<file path="src/rtl/usart_pkg.sv">
// Shared encodings and constants for the gen2 USART receive path.
// Oversampling geometry and the UCSZ character-width decode live here.
package usart_pkg;

  typedef enum logic [2:0] {
    ST_IDLE,
    ST_START,
    ST_DATA,
    ST_PARITY,
    ST_STOP
  } rx_state_e;

  localparam logic [2:0] CS_5 = 3'd0;
  localparam logic [2:0] CS_6 = 3'd1;
  localparam logic [2:0] CS_7 = 3'd2;
  localparam logic [2:0] CS_8 = 3'd3;
  localparam logic [2:0] CS_9 = 3'd7;

  localparam logic [1:0] PM_NONE = 2'b00;
  localparam logic [1:0] PM_RSVD = 2'b01;
  localparam logic [1:0] PM_EVEN = 2'b10;
  localparam logic [1:0] PM_ODD  = 2'b11;

  localparam logic [4:0] NS_16X    = 5'd16;
  localparam logic [4:0] VOTE1_16X = 5'd8;
  localparam logic [4:0] VOTE2_16X = 5'd9;
  localparam logic [4:0] VOTE3_16X = 5'd10;

  localparam logic [4:0] NS_8X    = 5'd8;
  localparam logic [4:0] VOTE1_8X = 5'd4;
  localparam logic [4:0] VOTE2_8X = 5'd5;
  localparam logic [4:0] VOTE3_8X = 5'd6;

  // Reserved UCSZ codes 4..6 fall back to 8-bit characters.
  function automatic logic [3:0] char_width(input logic [2:0] cs);
    case (cs)
      CS_5:    char_width = 4'd5;
      CS_6:    char_width = 4'd6;
      CS_7:    char_width = 4'd7;
      CS_8:    char_width = 4'd8;
      CS_9:    char_width = 4'd9;
      default: char_width = 4'd8;
    endcase
  endfunction

endpackage

</file>
<file path="src/rtl/usart_rx_fifo.sv">
// Synchronous receive FIFO; pointers carry an extra wrap bit so full and
// empty are distinguishable without a separate counter.
module usart_rx_fifo
  import usart_pkg::*;
#(
  parameter int WIDTH = 11,
  parameter int DEPTH = 4
) (
  input  logic                           clk_i,
  input  logic                           rst_i,
  input  logic                           flush_i,
  input  logic                           push_i,
  input  logic                           pop_i,
  input  logic [WIDTH-1:0]               wdata_i,
  output logic [WIDTH-1:0]               rdata_o,
  output logic                           empty_o,
  output logic                           full_o,
  output logic [$clog2(DEPTH+1)-1:0]     level_o
);

  localparam int AW = $clog2(DEPTH);
  localparam int LW = $clog2(DEPTH+1);

  logic [WIDTH-1:0] mem_q [DEPTH];
  logic [AW:0]      wr_q;
  logic [AW:0]      rd_q;
  logic             do_push;
  logic             do_pop;

  assign empty_o = (wr_q == rd_q);
  assign full_o  = (wr_q[AW] != rd_q[AW]) && (wr_q[AW-1:0] == rd_q[AW-1:0]);

  // A pop in the same cycle frees the slot, so a push into a full FIFO still lands.
  assign do_pop  = pop_i && !empty_o;
  assign do_push = push_i && (!full_o || do_pop);

  assign level_o = LW'(wr_q - rd_q);
  assign rdata_o = mem_q[rd_q[AW-1:0]];

  always_ff @(posedge clk_i) begin
    if (rst_i) begin
      wr_q <= '0;
      rd_q <= '0;
      for (int i = 0; i < DEPTH; i++) begin
        mem_q[i] <= '0;
      end
    end else if (flush_i) begin
      wr_q <= '0;
      rd_q <= '0;
    end else begin
      if (do_push) begin
        mem_q[wr_q[AW-1:0]] <= wdata_i;
        wr_q                <= wr_q + {{AW{1'b0}}, 1'b1};
      end
      if (do_pop) begin
        rd_q <= rd_q + {{AW{1'b0}}, 1'b1};
      end
    end
  end

endmodule

</file>
<file path="src/rtl/usart_rx_gen2.sv">
// USART receive path: rxd synchroniser, baud tick generator, oversampling
// frame FSM with 3-sample majority vote, and per-entry error-flagged FIFO.
module usart_rx_gen2
  import usart_pkg::*;
#(
  parameter int DATA_W_MAX = 9,
  parameter int FIFO_DEPTH = 4,
  parameter int UBRR_W     = 12
) (
  input  logic                               cp2,
  input  logic                               ireset,
  input  logic                               rx_en,
  input  logic                               rxd,
  input  logic [UBRR_W-1:0]                  ubrr,
  input  logic                               u2x,
  input  logic [2:0]                         char_size,
  input  logic [1:0]                         parity_mode,
  input  logic                               rx_pop,
  output logic                               rx_valid,
  output logic [DATA_W_MAX-1:0]              rx_data,
  output logic                               rx_fe,
  output logic                               rx_pe,
  output logic                               rx_dor,
  output logic [$clog2(FIFO_DEPTH+1)-1:0]    fifo_level,
  output logic                               busy
);

  localparam int FW = DATA_W_MAX + 2;

  // Handshake: rx_valid holds the head (rx_data/rx_fe/rx_pe) stable until a
  // one-cycle rx_pop is seen while rx_valid=1; rx_pop while empty is ignored.

  logic [1:0]            sync_q;
  logic                  rxd_s;
  logic [UBRR_W-1:0]     baud_q, baud_d;
  logic                  tick;

  rx_state_e             state_q, state_d;
  logic [4:0]            samp_q, samp_d;
  logic [3:0]            bit_q, bit_d;
  logic [DATA_W_MAX-1:0] shreg_q, shreg_d;
  logic                  par_q, par_d;
  logic [1:0]            v_q, v_d;
  logic [3:0]            cfg_w_q, cfg_w_d;
  logic [1:0]            cfg_par_q, cfg_par_d;
  logic                  cfg_u2x_q, cfg_u2x_d;
  logic                  dor_q, dor_d;

  logic [4:0]            ns, vp1, vp2, vp3, samp_cur;
  logic                  at_v3, at_end, maj, par_x, pe_calc;
  logic [3:0]            w_dec;
  logic                  commit, commit_fe, commit_pe;
  logic [FW-1:0]         fifo_rdata;
  logic                  fifo_empty, fifo_full, overrun;

  assign rxd_s = sync_q[1];
  assign tick  = rx_en && (baud_q == '0);

  always_comb begin
    baud_d = baud_q - UBRR_W'(1);
    if (!rx_en || baud_q == '0) begin
      baud_d = ubrr;
    end
  end

  assign ns  = cfg_u2x_q ? NS_8X    : NS_16X;
  assign vp1 = cfg_u2x_q ? VOTE1_8X : VOTE1_16X;
  assign vp2 = cfg_u2x_q ? VOTE2_8X : VOTE2_16X;
  assign vp3 = cfg_u2x_q ? VOTE3_8X : VOTE3_16X;

  assign samp_cur = samp_q + 5'd1;
  assign at_v3    = (samp_cur == vp3);
  assign at_end   = (samp_cur == ns);
  assign maj      = (v_q[0] & v_q[1]) | (v_q[0] & rxd_s) | (v_q[1] & rxd_s);

  assign w_dec = (int'(char_width(char_size)) > DATA_W_MAX) ? 4'(DATA_W_MAX)
                                                             : char_width(char_size);

  always_comb begin
    par_x = (^shreg_q) ^ par_q;
    case (cfg_par_q)
      PM_EVEN: pe_calc = par_x;
      PM_ODD:  pe_calc = !par_x;
      default: pe_calc = 1'b0;
    endcase
  end

  always_comb begin
    state_d   = state_q;
    samp_d    = samp_q;
    bit_d     = bit_q;
    shreg_d   = shreg_q;
    par_d     = par_q;
    v_d       = v_q;
    cfg_w_d   = cfg_w_q;
    cfg_par_d = cfg_par_q;
    cfg_u2x_d = cfg_u2x_q;
    commit    = 1'b0;
    commit_fe = 1'b0;
    commit_pe = 1'b0;
    if (!rx_en) begin
      state_d = ST_IDLE;
      samp_d  = '0;
      bit_d   = '0;
    end else if (tick) begin
      if (state_q == ST_IDLE) begin
        if (!rxd_s) begin
          cfg_w_d   = w_dec;
          cfg_par_d = parity_mode;
          cfg_u2x_d = u2x;
          samp_d    = 5'd1;
          bit_d     = '0;
          shreg_d   = '0;
          par_d     = 1'b0;
          state_d   = ST_START;
        end
      end else begin
        samp_d = at_end ? 5'd0 : samp_cur;
        if (samp_cur == vp1) v_d[0] = rxd_s;
        if (samp_cur == vp2) v_d[1] = rxd_s;
        case (state_q)
          ST_START: begin
            if (at_v3 && maj) begin
              state_d = ST_IDLE;
              samp_d  = '0;
            end else if (at_end) begin
              state_d = ST_DATA;
            end
          end
          ST_DATA: begin
            if (at_v3) begin
              shreg_d[bit_q] = maj;
              bit_d          = bit_q + 4'd1;
            end
            if (at_end && bit_q == cfg_w_q) begin
              state_d = cfg_par_q[1] ? ST_PARITY : ST_STOP;
            end
          end
          ST_PARITY: begin
            if (at_v3) par_d = maj;
            if (at_end) state_d = ST_STOP;
          end
          ST_STOP: begin
            // Commit at the vote point so an early next start bit is not missed.
            if (at_v3) begin
              commit    = 1'b1;
              commit_fe = !maj;
              commit_pe = pe_calc;
              state_d   = ST_IDLE;
              samp_d    = '0;
            end
          end
          default: begin
            state_d = ST_IDLE;
            samp_d  = '0;
          end
        endcase
      end
    end
  end

  assign overrun = commit && fifo_full && !rx_pop;

  always_comb begin
    dor_d = dor_q;
    if (!rx_en) begin
      dor_d = 1'b0;
    end else begin
      if (rx_pop && rx_valid) dor_d = 1'b0;
      if (overrun) dor_d = 1'b1;
    end
  end

  always_ff @(posedge cp2) begin
    if (ireset) begin
      sync_q    <= 2'b11;
      baud_q    <= ubrr;
      state_q   <= ST_IDLE;
      samp_q    <= '0;
      bit_q     <= '0;
      shreg_q   <= '0;
      par_q     <= 1'b0;
      v_q       <= '0;
      cfg_w_q   <= 4'd8;
      cfg_par_q <= PM_NONE;
      cfg_u2x_q <= 1'b0;
      dor_q     <= 1'b0;
    end else begin
      sync_q    <= {sync_q[0], rxd};
      baud_q    <= baud_d;
      state_q   <= state_d;
      samp_q    <= samp_d;
      bit_q     <= bit_d;
      shreg_q   <= shreg_d;
      par_q     <= par_d;
      v_q       <= v_d;
      cfg_w_q   <= cfg_w_d;
      cfg_par_q <= cfg_par_d;
      cfg_u2x_q <= cfg_u2x_d;
      dor_q     <= dor_d;
    end
  end

  usart_rx_fifo #(
    .WIDTH (FW),
    .DEPTH (FIFO_DEPTH)
  ) u_fifo (
    .clk_i   (cp2),
    .rst_i   (ireset),
    .flush_i (!rx_en),
    .push_i  (commit),
    .pop_i   (rx_pop),
    .wdata_i ({shreg_q, commit_fe, commit_pe}),
    .rdata_o (fifo_rdata),
    .empty_o (fifo_empty),
    .full_o  (fifo_full),
    .level_o (fifo_level)
  );

  assign rx_valid = !fifo_empty;
  assign rx_data  = fifo_rdata[FW-1:2];
  assign rx_fe    = fifo_rdata[1];
  assign rx_pe    = fifo_rdata[0];
  assign rx_dor   = dor_q;
  assign busy     = (state_q != ST_IDLE);

endmodule

</file>
<file path="config.mk">
export PLATFORM = ihp-sg13g2
export DESIGN_NAME = usart_rx_gen2
export DESIGN_NICKNAME = d
export VERILOG_FILES = /design/src/rtl/usart_pkg.sv /design/src/rtl/usart_rx_fifo.sv /design/src/rtl/usart_rx_gen2.sv
export SDC_FILE = /design/constraint.sdc
export NUM_CORES = 1
export LEC_CHECK = 0
export ABC_AREA = 1
export BUFFER_PORTS_ARGS = -buffer_cell sg13g2_buf_2
export CORE_AREA = 20 20 157 160
export DETAILED_ROUTE_END_ITERATION = 10
export DIE_AREA = 0 0 177 180
export PLACE_DENSITY = 0.87
export SLEW_MARGIN = 20
export SYNTH_ARGS = -nofsm -noshare
export SYNTH_HDL_FRONTEND = slang
export SYNTH_HIERARCHICAL = 1
export SYNTH_SLANG_ARGS = --single-unit
export TNS_END_PERCENT = 1
</file>
<file path="constraint.sdc">
create_clock -name cp2 -period 2 [get_ports cp2]
set_input_delay 0.3 -clock cp2 [delete_from_list [all_inputs] [get_ports cp2]]
set_output_delay 0.3 -clock cp2 [all_outputs]
set_load 0.005 [all_outputs]
</file>
Word level (Yosys, flattened, before mapping)
Memories as Yosys holds them, arrays and structs flattened. A register that Yosys moved wholly into a read port is not among the register bits. Cells that the tools add are included. W data, S select, Z words.

Bits in registers: 52. RAM bits: 44. Bits of input ports: 23. Output and inout bits: 17. Logic and storage cells: 160. Memories kept: 1.

Memories: u_fifo.mem_q (words 4, width 11, rd ports 1, clocked after memory_dff 1, wr ports 4, RTL line usart_rx_fifo.sv:24) `logic [WIDTH-1:0] mem_q [DEPTH];`.

Add/subtract/negate cells: 6. Magnitude comparators: 3. Equality and inequality tests: 22. Mux-type cells: 67. Bitwise operators: 9. Reduce and logical (&&, ||, !) cells: 37.

Operator list (count): $mux W9 (4); $mux W4 (8); $mux W5 (6); $mux W1 (29); $mux W12 (2); $mux W3 (8); $pmux W4 S4 (1); $reduce_and A4 Y1 (4); $eq A5 B4 Y1 (3); $pmux W5 S3 (1); $logic_not A12 Y1 (1); $pmux W3 S4 (1); $sub A12 B1 Y12 const B (1); $mux W11 (1); $reduce_or A11 Y1 (1); $reduce_and A5 Y1 (2); $bwmux W9 (1); $eq A3 B2 Y1 const B (3); $logic_and A1 B1 Y1 (9); $ne A3 B3 Y1 const B (3); $reduce_xor A9 Y1 (1); $reduce_bool A2 Y1 (4); $add A3 B1 Y3 const B (2); $eq A3 B1 Y1 const B (2); 29 further kinds (46).

Depth between registers and ports, before layout
Gate-level depths: netlist (run 1).

Word-level depth: 14. Mapped depth: 15.

Cells and area by module
The synthesis (run 1) kept the hierarchy.

By module, submodules not included: usart_rx_gen2 (instances 1, cells an instance 358, area each 4946.1 um^2, sequential area each 2253.5 um^2); usart_rx_fifo (instances 1, cells an instance 331, area each 4909.3 um^2, sequential area each 2547.4 um^2).

Worst setup path before layout (run 1)
Ideal clock, no wire load.

Path type: register to register. Start point: register baud_q[0]. End point: memory u_fifo.mem_q[2][0]. Setup time: 0.119 ns. Arrival: 1.885 ns. Data required time: 1.881 ns. Path slack: -0.004 ns. Cell stages (with the launch flop): 13. Buffers on the path: 1. Clock period less this slack: 2.004 ns. Cell sequence: dfrbpq_1 -> nor2_2 -> nand4_1 -> nor3_2 -> nand4_1 -> nor3_2 -> nand2_1 -> nor3_1 -> nand3_1 -> inv_2 -> buf_8 -> nand3_1 -> nand2_1.

RTL lines: start, declared (RTL line usart_rx_gen2.sv:35) `logic [UBRR_W-1:0] baud_q, baud_d;`; start signal, assigned (RTL line usart_rx_gen2.sv:177) `baud_q <= ubrr;`; start signal, assigned (RTL line usart_rx_gen2.sv:190) `baud_q <= baud_d;`; end, declared (RTL line usart_rx_fifo.sv:24).

==> results.cfg, run 1 <==
[outcome]
status = finished with violations
failed_checks = max-fanout violations

[routing]
wl_per_cell_microns = 19.51
top_layer = Metal5
vias = 4912
via_per_inst = 5.532
drtAntennaViolNets = 0
finalWirelength_microns = 17320
drc = 0
drtPass1Iterations = 5
route.metal4.wl_microns = 617
first_iter_violations = 255
metal3_length_microns = 7075
metal2Wirelength_microns = 9619

[sta]
slew_viol_final = 0
final.period_utilization_pct = 98.49
slew_headroom_pct = 86.45
fmax_mhz = 507.7
rsz0062_at_grt = true
period_minus_slack_ns = 1.970
hold_viol_final = 0
drv_fanout = 1
setup_viol = 0
worst_pin_slew_ns = 0.3398
skew_ns = 0.01285

[grt]
grtUsageTotal_pct = 7.365
overflow = 0
grt_pass1_wl_microns = 27760
antenna_found_initial = 0
grt_pass1_vias = 4687
grt_max_degree = 17

[placement]
dp_hpwl_microns = 13230
gp_congestion = 0.4904
port_buffers = 39
dpl_cell_area_sq_um = 11010
placed_cells = 848

[setup_path]
cp.arrival_ns = 2.18
start_kind = flip-flop
setup.worst_path.class = reg -> reg
path_delay_family = simple AND/OR/NAND/NOR gates
required_ns = 2.21
crit_slowest_cell = nor3_2
critPathMaxFanout = 7
cp_num_buf_inv = 3
worst_setup_path_end_kind = flip-flop
cp_cell_sequence = nor2_2 > nand4_1 > nor3_2 > nand4_1 > nor3_2 > nand2_2 > nor3_2 > nand3_1 > buf_4 > inv_2 > buf_1 > nand3_1 > nand2_1
cp_common_cell = nor3_2
path_depth = 13
worst-r2r-cell-count = 13
max_stage_delay_ns = 0.21

[clock_tree]
cts_num_sinks = 98
cts-root-buf = buf_4
cts_tree = built
cts_hold_buf = 0
cts_buffer_depth = 2
clk_pin_slew_worst_paths_ns = 0.04
cts_made_buffers = 17
insertion_delay_ns = 0.34
cts.htree.levels = 4

[die]
coreArea_sq_um = 18620
n_tap_cell = 0
die_h_microns = 180
die_x_microns = 177
initial_core_util_pct = 52.94
rows = 36
dieArea_sq_um = 31860
io_pins = 40

[worst_hold_path]
hold_depth = 2
worstHoldPathType = in -> reg

[pwr]
total_power_w = 0.003894
seqPwrFrac_pct = 68.5
vdd_drop_max_v = 0.009947
netSwitchingFraction_pct = 14.82
power_density_nw_per_um2 = 335.6
p_clk_share_pct = 28.9
comb_power_share_pct = 2.6
p_leak_nw = 484.4
p_int_w = 0.003316
power_switching_w = 0.0005770

[finish]
num_antenna_cells = 0
syn2layout_area_growth_pct = 17.73
final_util_pct = 62.33
fin_area_sq_um = 11600
fin_cells = 888
mostFrequentLayoutCell = nand2_1
drive_gt1_share_pct = 9.459
layout_common_cells = 150 x nand2_1, 98 x dfrbpq_1, 98 x tiehi
fillers = 984
nets = 899

[logic_synthesis]
synthFlopType = dfrbpq_1
synth_warnings = 4
synth_seq_cells = 98
synth_cells = 689
syn_area_per_cell_sq_um = 14.30
yosysUniqueCellTypes = 26
synth_area_sq_um = 9856
yosysSeqAreaShare_pct = 48.71

[flow_run]
maxCapViolCount = 0
## metal layers
| layer | vias up | GRT usage, % |
|---|---|---|
| Metal5 | - | 0 |
| Metal4 | 2 | 0 |
| Metal3 | 135 | 11.31 |
| Metal2 | 2142 | 18.95 |
| Metal1 | 2633 | - |
## cells by family after synthesis
group,Yosys count,synth area share [%]
and+or+nand+nor,352,29.27
AOI/OAI and AO/OA,114,10.86
DFF,98,48.71
buffers and inverters,93,6.591
xor gates and xnor gates,30,4.418
other,2,0.1473
## sequential cells by signal (all words and copies together) (netlist names), named ones only
name	count
rx_dor	1
state_q	3
u_fifo/rd_q	3
sync_q	2
u_fifo/mem_q	44
shreg_q	9
cfg_par_q	2
cfg_w_q	4
bit_q	4
u_fifo/wr_q	3
baud_q	12
samp_q	5
par_q	1
cfg_u2x_q	1
v_q	2
## cell usage after synthesis, types with 8 or more instances
cell / number / area share (%)
nand3_1: 90 / 8.3
dfrbpq_1: 98 / 49
a22oi_1: 12 / 1.3
nor3_1: 17 / 1.6
nor2b_1: 13 / 1.2
buf_1: 20 / 1.5
inv_1: 62 / 3.4
a21oi_1: 78 / 7.2
nand2_1: 153 / 11
nor2_1: 51 / 3.8
nand2b_1: 10 / 0.92
nand4_1: 8 / 0.88
xnor2_1: 17 / 2.5
xor2_1: 13 / 1.9
o21ai_1: 20 / 1.8
## stage by stage
step,hold WS (ns),worst slack [ns],TNS [ns]
floorplan,0.2526,0.1386,0
global placement,0.2551,0.08397,0
detailed placement,0.2574,-0.001368,-0.001368
CTS,0.1033,0.003560,0
global route,0.1105,-0.1055,-0.9038
finish,0.1223,0.03023,0
## worst reg2reg max path: stages, from the launching register on
cell and delay [ns]:
dfrbpq_1 0.20, nor2_2 0.07, nand4_1 0.17, nor3_2 0.14, nand4_1 0.19, nor3_2 0.15
nand2_2 0.09, nor3_2 0.21, nand3_1 0.14, buf_4 0.12, inv_2 0.05, buf_1 0.13
nand3_1 0.12, nand2_1 0.07
## final cells by class
| class | count | area (sq um) | share of cell area [%] |
|---|---|---|---|
| Clock buffer | 17 | 391.9 | 3.378 |
| Clock inverter | 14 | 76.20 | 0.6568 |
| Inverter | 63 | 346.6 | 2.987 |
| Multi-Input combinational cell | 496 | 4424 | 38.12 |
| Sequential cell | 98 | 4801 | 41.38 |
| Tie cell | 98 | 711.2 | 6.130 |
| Timing Repair Buffer | 102 | 852.8 | 7.349 |
## power by group through the flow
stage                     Combinational (W)  Clock (W)  Sequential [W]
final                              0.000102    0.00112         0.00267
after global routing               0.000117    0.00122         0.00267
after floorplan                   0.0000653          0         0.00270
after detailed placement          0.0000976          0         0.00270
after global placement            0.0000958          0         0.00270
after CTS                         0.0000981    0.00115         0.00267
## repair_timing
action	4_1_cts	5_1_grt
endpoints found under the setup margin	7	55
endpoints found under the hold margin	0	0
resized for setup	0	13
pin swaps	1	8
setup buffers	2	7
## worst paths after layout
check | start | to | slack [ns]
max | baud_q[0] | u_fifo/mem_q[1][9] | 0.03
min | rxd | sync_q[0] | 0.12
max reg2reg | baud_q[0] | u_fifo/mem_q[1][9] | 0.03
min reg2reg | sync_q[0] | sync_q[1] | 0.27
Power figures use the tool's default switching activity.
==> run 2, diff against run 1 <==
- ABC_AREA: 1 -> default
- CELL_PAD_IN_SITES_DETAIL_PLACEMENT: default -> 0
- CELL_PAD_IN_SITES_GLOBAL_PLACEMENT: default -> 1
- CORE_AREA: 20 20 157 160 -> 20 20 169 172
- DIE_AREA: 0 0 177 180 -> 0 0 189 192
- PLACE_DENSITY: 0.87 -> 0.89
==> run 2 against run 1 <==
Clock power up 63%. Core utilization down 8.8 points. Final cell count down 18%. Non-clock buffer count down 22. First-iteration DRC count down 37%. Clock-buffer cell count unchanged. Critical endpoint is now u_fifo/mem_q[3][3]. Highest routed layer is now Metal4. The run still ends with max-fanout violations unresolved. Design area up 1.3%. Power up 18%. Combinational power up 6%. Clock skew down 0.0029 ns. Global-route usage down 0.87 points.
==> results.cfg, run 2 <==
[pwr]
total_power_w = 0.004610
p_leak_nw = 697.6
comb_power_share_pct = 2.3
netSwitchingFraction_pct = 14.89
power_switching_w = 0.0006867
vdd_drop_max_v = 0.007840
power_density_nw_per_um2 = 392.3
seqPwrFrac_pct = 58.1
p_int_w = 0.003923
p_clk_share_pct = 39.5

[sta]
slew_headroom_pct = 84.64
slew_viol_final = 0
setup_slack_ns = 0.1792
final.period_utilization_pct = 91.04
setup_tns_ns = 0
setup_viol = 0
hold_viol_final = 0
whs_ns = 0.1621
rsz0062_at_grt = false
skew_ns = 0.009982
drv_fanout = 1
period_minus_slack_ns = 1.821
fmax_mhz = 549.2
worst_pin_slew_ns = 0.3852

[logic_synthesis]
syn_area_per_cell_sq_um = 17.83
synth_warnings = 4
ys_top_cells_by_count = 98 x dfrbpq_1, 51 x o21ai_1, 50 x nor2b_1, 37 x mux2_1, 36 x a21oi_1
synth_seq_cells = 98
yosysSeqAreaShare_pct = 48.86
synth_cells = 551
synth_area_sq_um = 9827
synth_area_leaders = dfrbpq_1 49%, mux2_1 6.8%, o21ai_1 4.7%
yosys.area.top_type = dfrbpq_1
yosysUniqueCellTypes = 39
yosysMostFrequentCell = dfrbpq_1
synthFlopType = dfrbpq_1
synth_top_area_share_pct = 48.86

[setup_path]
required_ns = 2.19
cp_cell_sequence = inv_1 > nand3b_1 > or2_2 > nor4_1 > buf_1 > inv_1 > nor3_1 > a21oi_1 > buf_1 > a21o_1
cp_num_buf_inv = 4
worst-r2r-cell-count = 10
cp.arrival_ns = 2.01
setup.worst_path.class = reg -> reg
path_depth = 10
path_delay_family = simple AND/OR/NAND/NOR gates
worst_setup_path_end_kind = flip-flop
max_stage_delay_ns = 0.23
start_kind = flip-flop
critPathMaxFanout = 8
crit_slowest_cell = or2_2

[clock_tree]
cts.htree.levels = 4
cts-root-buf = buf_8
cts_num_sinks = 98
cts_buffer_depth = 2
cts_tree = built
cts_hold_buf = 0
clk_pin_slew_worst_paths_ns = 0.03
insertion_delay_ns = 0.30
cts_made_buffers = 17

[placement]
dp_hpwl_microns = 13100
pre_cts_ws_ns = 0.1410
gp_congestion = 0.5143
port_buffers = 39

[die]
initial_core_util_pct = 44.80
dieArea_sq_um = 36290
rows = 39
coreArea_sq_um = 21940
io_pins = 40
n_tap_cell = 0
die_h_microns = 192
die_x_microns = 189

[finish]
nets = 741
top_regs = u_fifo/mem_q (44), baud_q (12), shreg_q (9)
layout_common_cells = 98 x dfrbpq_1, 98 x tiehi, 51 x o21ai_1
largest_reg_flops = 44
syn2layout_area_growth_pct = 19.59
top_register = u_fifo/mem_q
drive_gt1_share_pct = 9.863
num_antenna_cells = 0
fillers = 1196

[routing]
drtAntennaViolNets = 0
wl_per_cell_microns = 23.13
finalWirelength_microns = 16880
via_per_inst = 5.821
first_iter_violations = 160
vias = 4249
drtPass1Iterations = 4
drc = 0

[grt]
grt_max_degree = 17
grt_pass1_wl_microns = 27300
antenna_found_initial = 0
overflow = 0
grt_pass1_vias = 4373
grtUsageTotal_pct = 6.491

[outcome]
status = finished with violations
failed_checks = max-fanout violations

[worst_hold_path]
worstHoldPathType = in -> reg
hold_depth = 3

[flow_run]
maxCapViolCount = 0
## run 2: cell count changes after synthesis, moves of 31 or more
| cell | change |
|---|---|
| a21oi_1 | -42 |
| inv_1 | -40 |
| mux2_1 | +37 |
| nand2_1 | -123 |
| nand3_1 | -81 |
| nor2b_1 | +37 |
| o21ai_1 | +31 |
## run 2: layer usage
metal / track usage [%] / vias up / wire (microns)
Metal2: 16.92 / 1923 / 9378
Metal1: - / 2260 / -
Metal3: 9.905 / 66 / 7110
Metal4: 0.01248 / 0 / 396
Metal5: 0 / - / 0
## run 2: through the flow
step	utilization (%)	std cells	area, sq um
after detailed placement	49.74	697	10910
final	53.57	730	11750
after global placement	49.74	697	10910
after CTS	53.51	728	11740
after floorplan	-	647	10520
after global routing	53.57	730	11750
## run 2: kinds of logic after synthesis
kind of cell | Yosys count | share of synthesized area (%)
and+or+nand+nor | 211 | 20.42
buffers and inverters | 50 | 3.804
xor gates and xnor gates | 30 | 4.431
AOI/OAI and AO/OA | 112 | 11.24
other | 2 | 0.1477
muxes | 48 | 11.10
DFF | 98 | 48.86
## run 2: final timing paths
check / end / startpoint / slack, ns
setup reg to reg: u_fifo/mem_q[3][3] / samp_q[4] / 0.18
setup / recovery: u_fifo/mem_q[3][3] / samp_q[4] / 0.18
hold reg to reg: sync_q[1] / sync_q[0] / 0.29
hold / removal: baud_q[1] / ubrr[1] / 0.16
## run 2: timing repair
action / in CTS / in global routing
setup buffers: 0 / 2
setup endpoints to repair: 0 / 8
gates resized for setup: 0 / 0
## run 2: worst register-to-register path, delay by kind of cell (launching register included)
family / cells / stage delay, ns
DFF: 1 / 0.20
buffers and inverters: 4 / 0.49
and+or+nand+nor: 4 / 0.73
AOI/OAI and AO/OA: 2 / 0.30
## run 2: layout make-up
cell class | instances | area (sq um) | share of cell area [%]
timing repair buffer | 80 | 656.8 | 5.589
inverter | 22 | 119.8 | 1.019
tie | 98 | 711.2 | 6.052
clock inverter | 14 | 76.20 | 0.6484
multi-input combinational | 401 | 4638 | 39.46
sequential | 98 | 4801 | 40.85
clock buffer | 17 | 749.3 | 6.376
## run 2: power by group through the flow
stage / registers [W] / logic (W) / clock network, W
after global routing: 0.00268 / 0.000123 / 0.00193
after CTS: 0.00268 / 0.000105 / 0.00185
final: 0.00268 / 0.000108 / 0.00182
after detailed placement: 0.00270 / 0.000104 / 0
after global placement: 0.00270 / 0.000102 / 0
after floorplan: 0.00270 / 0.0000716 / 0
==> run 3, diff against run 2 <==
- CELL_PAD_IN_SITES_DETAIL_PLACEMENT: 0 -> 1
- CORE_AREA: 20 20 169 172 -> 20 20 154 190
- DIE_AREA: 0 0 189 192 -> 0 0 174 210
- PLACE_DENSITY: 0.89 -> 0.88
==> run 3 against run 2 <==
The flow still finishes with violations (max-fanout violations). Clock power hardly changed. Flip-flop and latch count unchanged. Sequential power about the same. Fmax is 2.4% lower.
==> results.cfg, run 3 (synthesis results as in run 2) <==
[outcome]
status = finished with violations
failed_checks = max-fanout violations

[pwr]
p_clk_share_pct = 39.7
power_density_nw_per_um2 = 394.5
total_power_w = 0.004633
p_int_w = 0.003923
power_switching_w = 0.0007092
comb_power_share_pct = 2.4
vdd_drop_max_v = 0.008956
p_leak_nw = 638.6
netSwitchingFraction_pct = 15.31
seqPwrFrac_pct = 57.9

[sta]
final.period_utilization_pct = 93.30
fmax_mhz = 535.9
slew_headroom_pct = 86.63
drv_fanout = 1
whs_ns = 0.1640
slew_viol_final = 0
rsz0062_at_grt = false
setup_tns_ns = 0
worst_pin_slew_ns = 0.3352
hold_viol_final = 0
setup_viol = 0
setup_slack_ns = 0.1339
period_minus_slack_ns = 1.866
skew_ns = 0.004735

[die]
io_pins = 40
rows = 44
die_h_microns = 210
n_tap_cell = 0
coreArea_sq_um = 22190
dieArea_sq_um = 36540
die_x_microns = 174
initial_core_util_pct = 44.28

[setup_path]
r2r-end = u_fifo/mem_q[3][10]
r2r_setup_slack_ns = 0.13
setup.worst_path.class = reg -> reg
r2r_start = samp_q[4]
cp.arrival_ns = 2.04
worst_setup_path_end_kind = flip-flop
critPathMaxFanout = 8
start_kind = flip-flop
worst-r2r-cell-count = 10
required_ns = 2.18

[grt]
grt_max_degree = 17
grt_pass1_wl_microns = 31340
grt_pass1_vias = 4609
antenna_found_initial = 0
overflow = 0
grtUsageTotal_pct = 7.370

[clock_tree]
cts_num_sinks = 98
insertion_delay_ns = 0.30
post_cts.repair.setup_buffers = 0
cts.htree.levels = 4
cts-root-buf = buf_8
cts_tree = built
cts-resized-gates = 0
clk_pin_slew_worst_paths_ns = 0.03
cts_hold_buf = 0
cts_buffer_depth = 2
cts_made_buffers = 17

[finish]
top_regs = u_fifo/mem_q (44), baud_q (12), shreg_q (9)
sequential_cell_area_sq_um = 4801
drive_gt1_share_pct = 9.877
num_antenna_cells = 0
nets = 740
largest_reg_flops = 44
fillers = 1478
top_register = u_fifo/mem_q
syn2layout_area_growth_pct = 19.52
layout_common_cells = 98 x dfrbpq_1, 98 x tiehi, 51 x o21ai_1
multi_input_area_sq_um = 4638

[placement]
port_buffers = 39
pre_cts_ws_ns = 0.1637
dp_hpwl_microns = 14230
gp_congestion = 0.5269

[worst_hold_path]
min_to = baud_q[4]
hold_depth = 3
hp-start = ubrr[4]
worstHoldPathType = in -> reg

[routing]
drtAntennaViolNets = 0
via_per_inst = 5.962
vias = 4346
wl_per_cell_microns = 26.21
finalWirelength_microns = 19110
drc = 0
first_iter_violations = 226
drtPass1Iterations = 5

[flow_run]
maxCapViolCount = 0
[run 3: cell types whose count changed in the layout (fill, tap and decap cells not counted), sizes merged]
cell  previous run  this run
buf             97        96
[run 3: power by group through the flow]
stage               combinational [W]  sequential, W  clock (W)
floorplan                   0.0000716        0.00270          0
global placement             0.000102        0.00270          0
global route                 0.000128        0.00268    0.00194
CTS                          0.000108        0.00268    0.00188
detailed placement           0.000106        0.00270          0
finish                       0.000112        0.00268    0.00184
[run 3: cell type report]
type	count	share of cell area (%)
Sequential cell	98	40.88
Multi-Input combinational cell	401	39.49
Clock buffer	17	6.380
Tie cell	98	6.056
Timing Repair Buffer	79	5.531
Inverter	22	1.020
Clock inverter	14	0.6488
[run 3: layer usage]
| layer | wire length [microns] | global-route usage (%) | share of wire, % | vias up |
|---|---|---|---|---|
| Metal2 | 11310 | 20.70 | 59 | 1993 |
| Metal4 | 517 | 0 | 2.7 | 2 |
| Metal1 | - | - | - | 2270 |
| Metal3 | 7279 | 10.04 | 38 | 81 |
| Metal5 | 3 | 0 | 0.016 | - |
[run 3: worst max-delay path, stage by stage (launching register included)]
cell	delay [ns]
dfrbpq_1	0.20
inv_1	0.07
nand3b_1	0.22
or2_2	0.23
nor4_1	0.13
buf_1	0.17
nand4_1	0.15
buf_1	0.20
buf_1	0.15
nor3_1	0.12
a21o_1	0.10
[run 3: per-stage QoR]
stage / cell area, sq um / cells / utilization [%]
6_report: 11740 / 729 / 52.92
5_1_grt: 11740 / 729 / 52.92
4_1_cts: 11740 / 728 / 52.89
3_5_place_dp: 10910 / 697 / 49.17
3_3_place_gp: 10910 / 697 / 49.17
2_1_floorplan: 10520 / 647 / -
[run 3: worst max-delay path by stage]
stage,cells past startpoint,slack [ns],from,end
after global routing,10,0.005,samp_q[4],u_fifo/mem_q[3][6]
after CTS,10,0.11,samp_q[2],u_fifo/mem_q[3][9]
after detailed placement,9,0.16,samp_q[2],u_fifo/mem_q[1][3]
after global placement,9,0.24,samp_q[2],u_fifo/mem_q[1][4]
after floorplan,9,0.06,cfg_u2x_q,u_fifo/mem_q[1][2]
final,10,0.13,samp_q[4],u_fifo/mem_q[3][10]
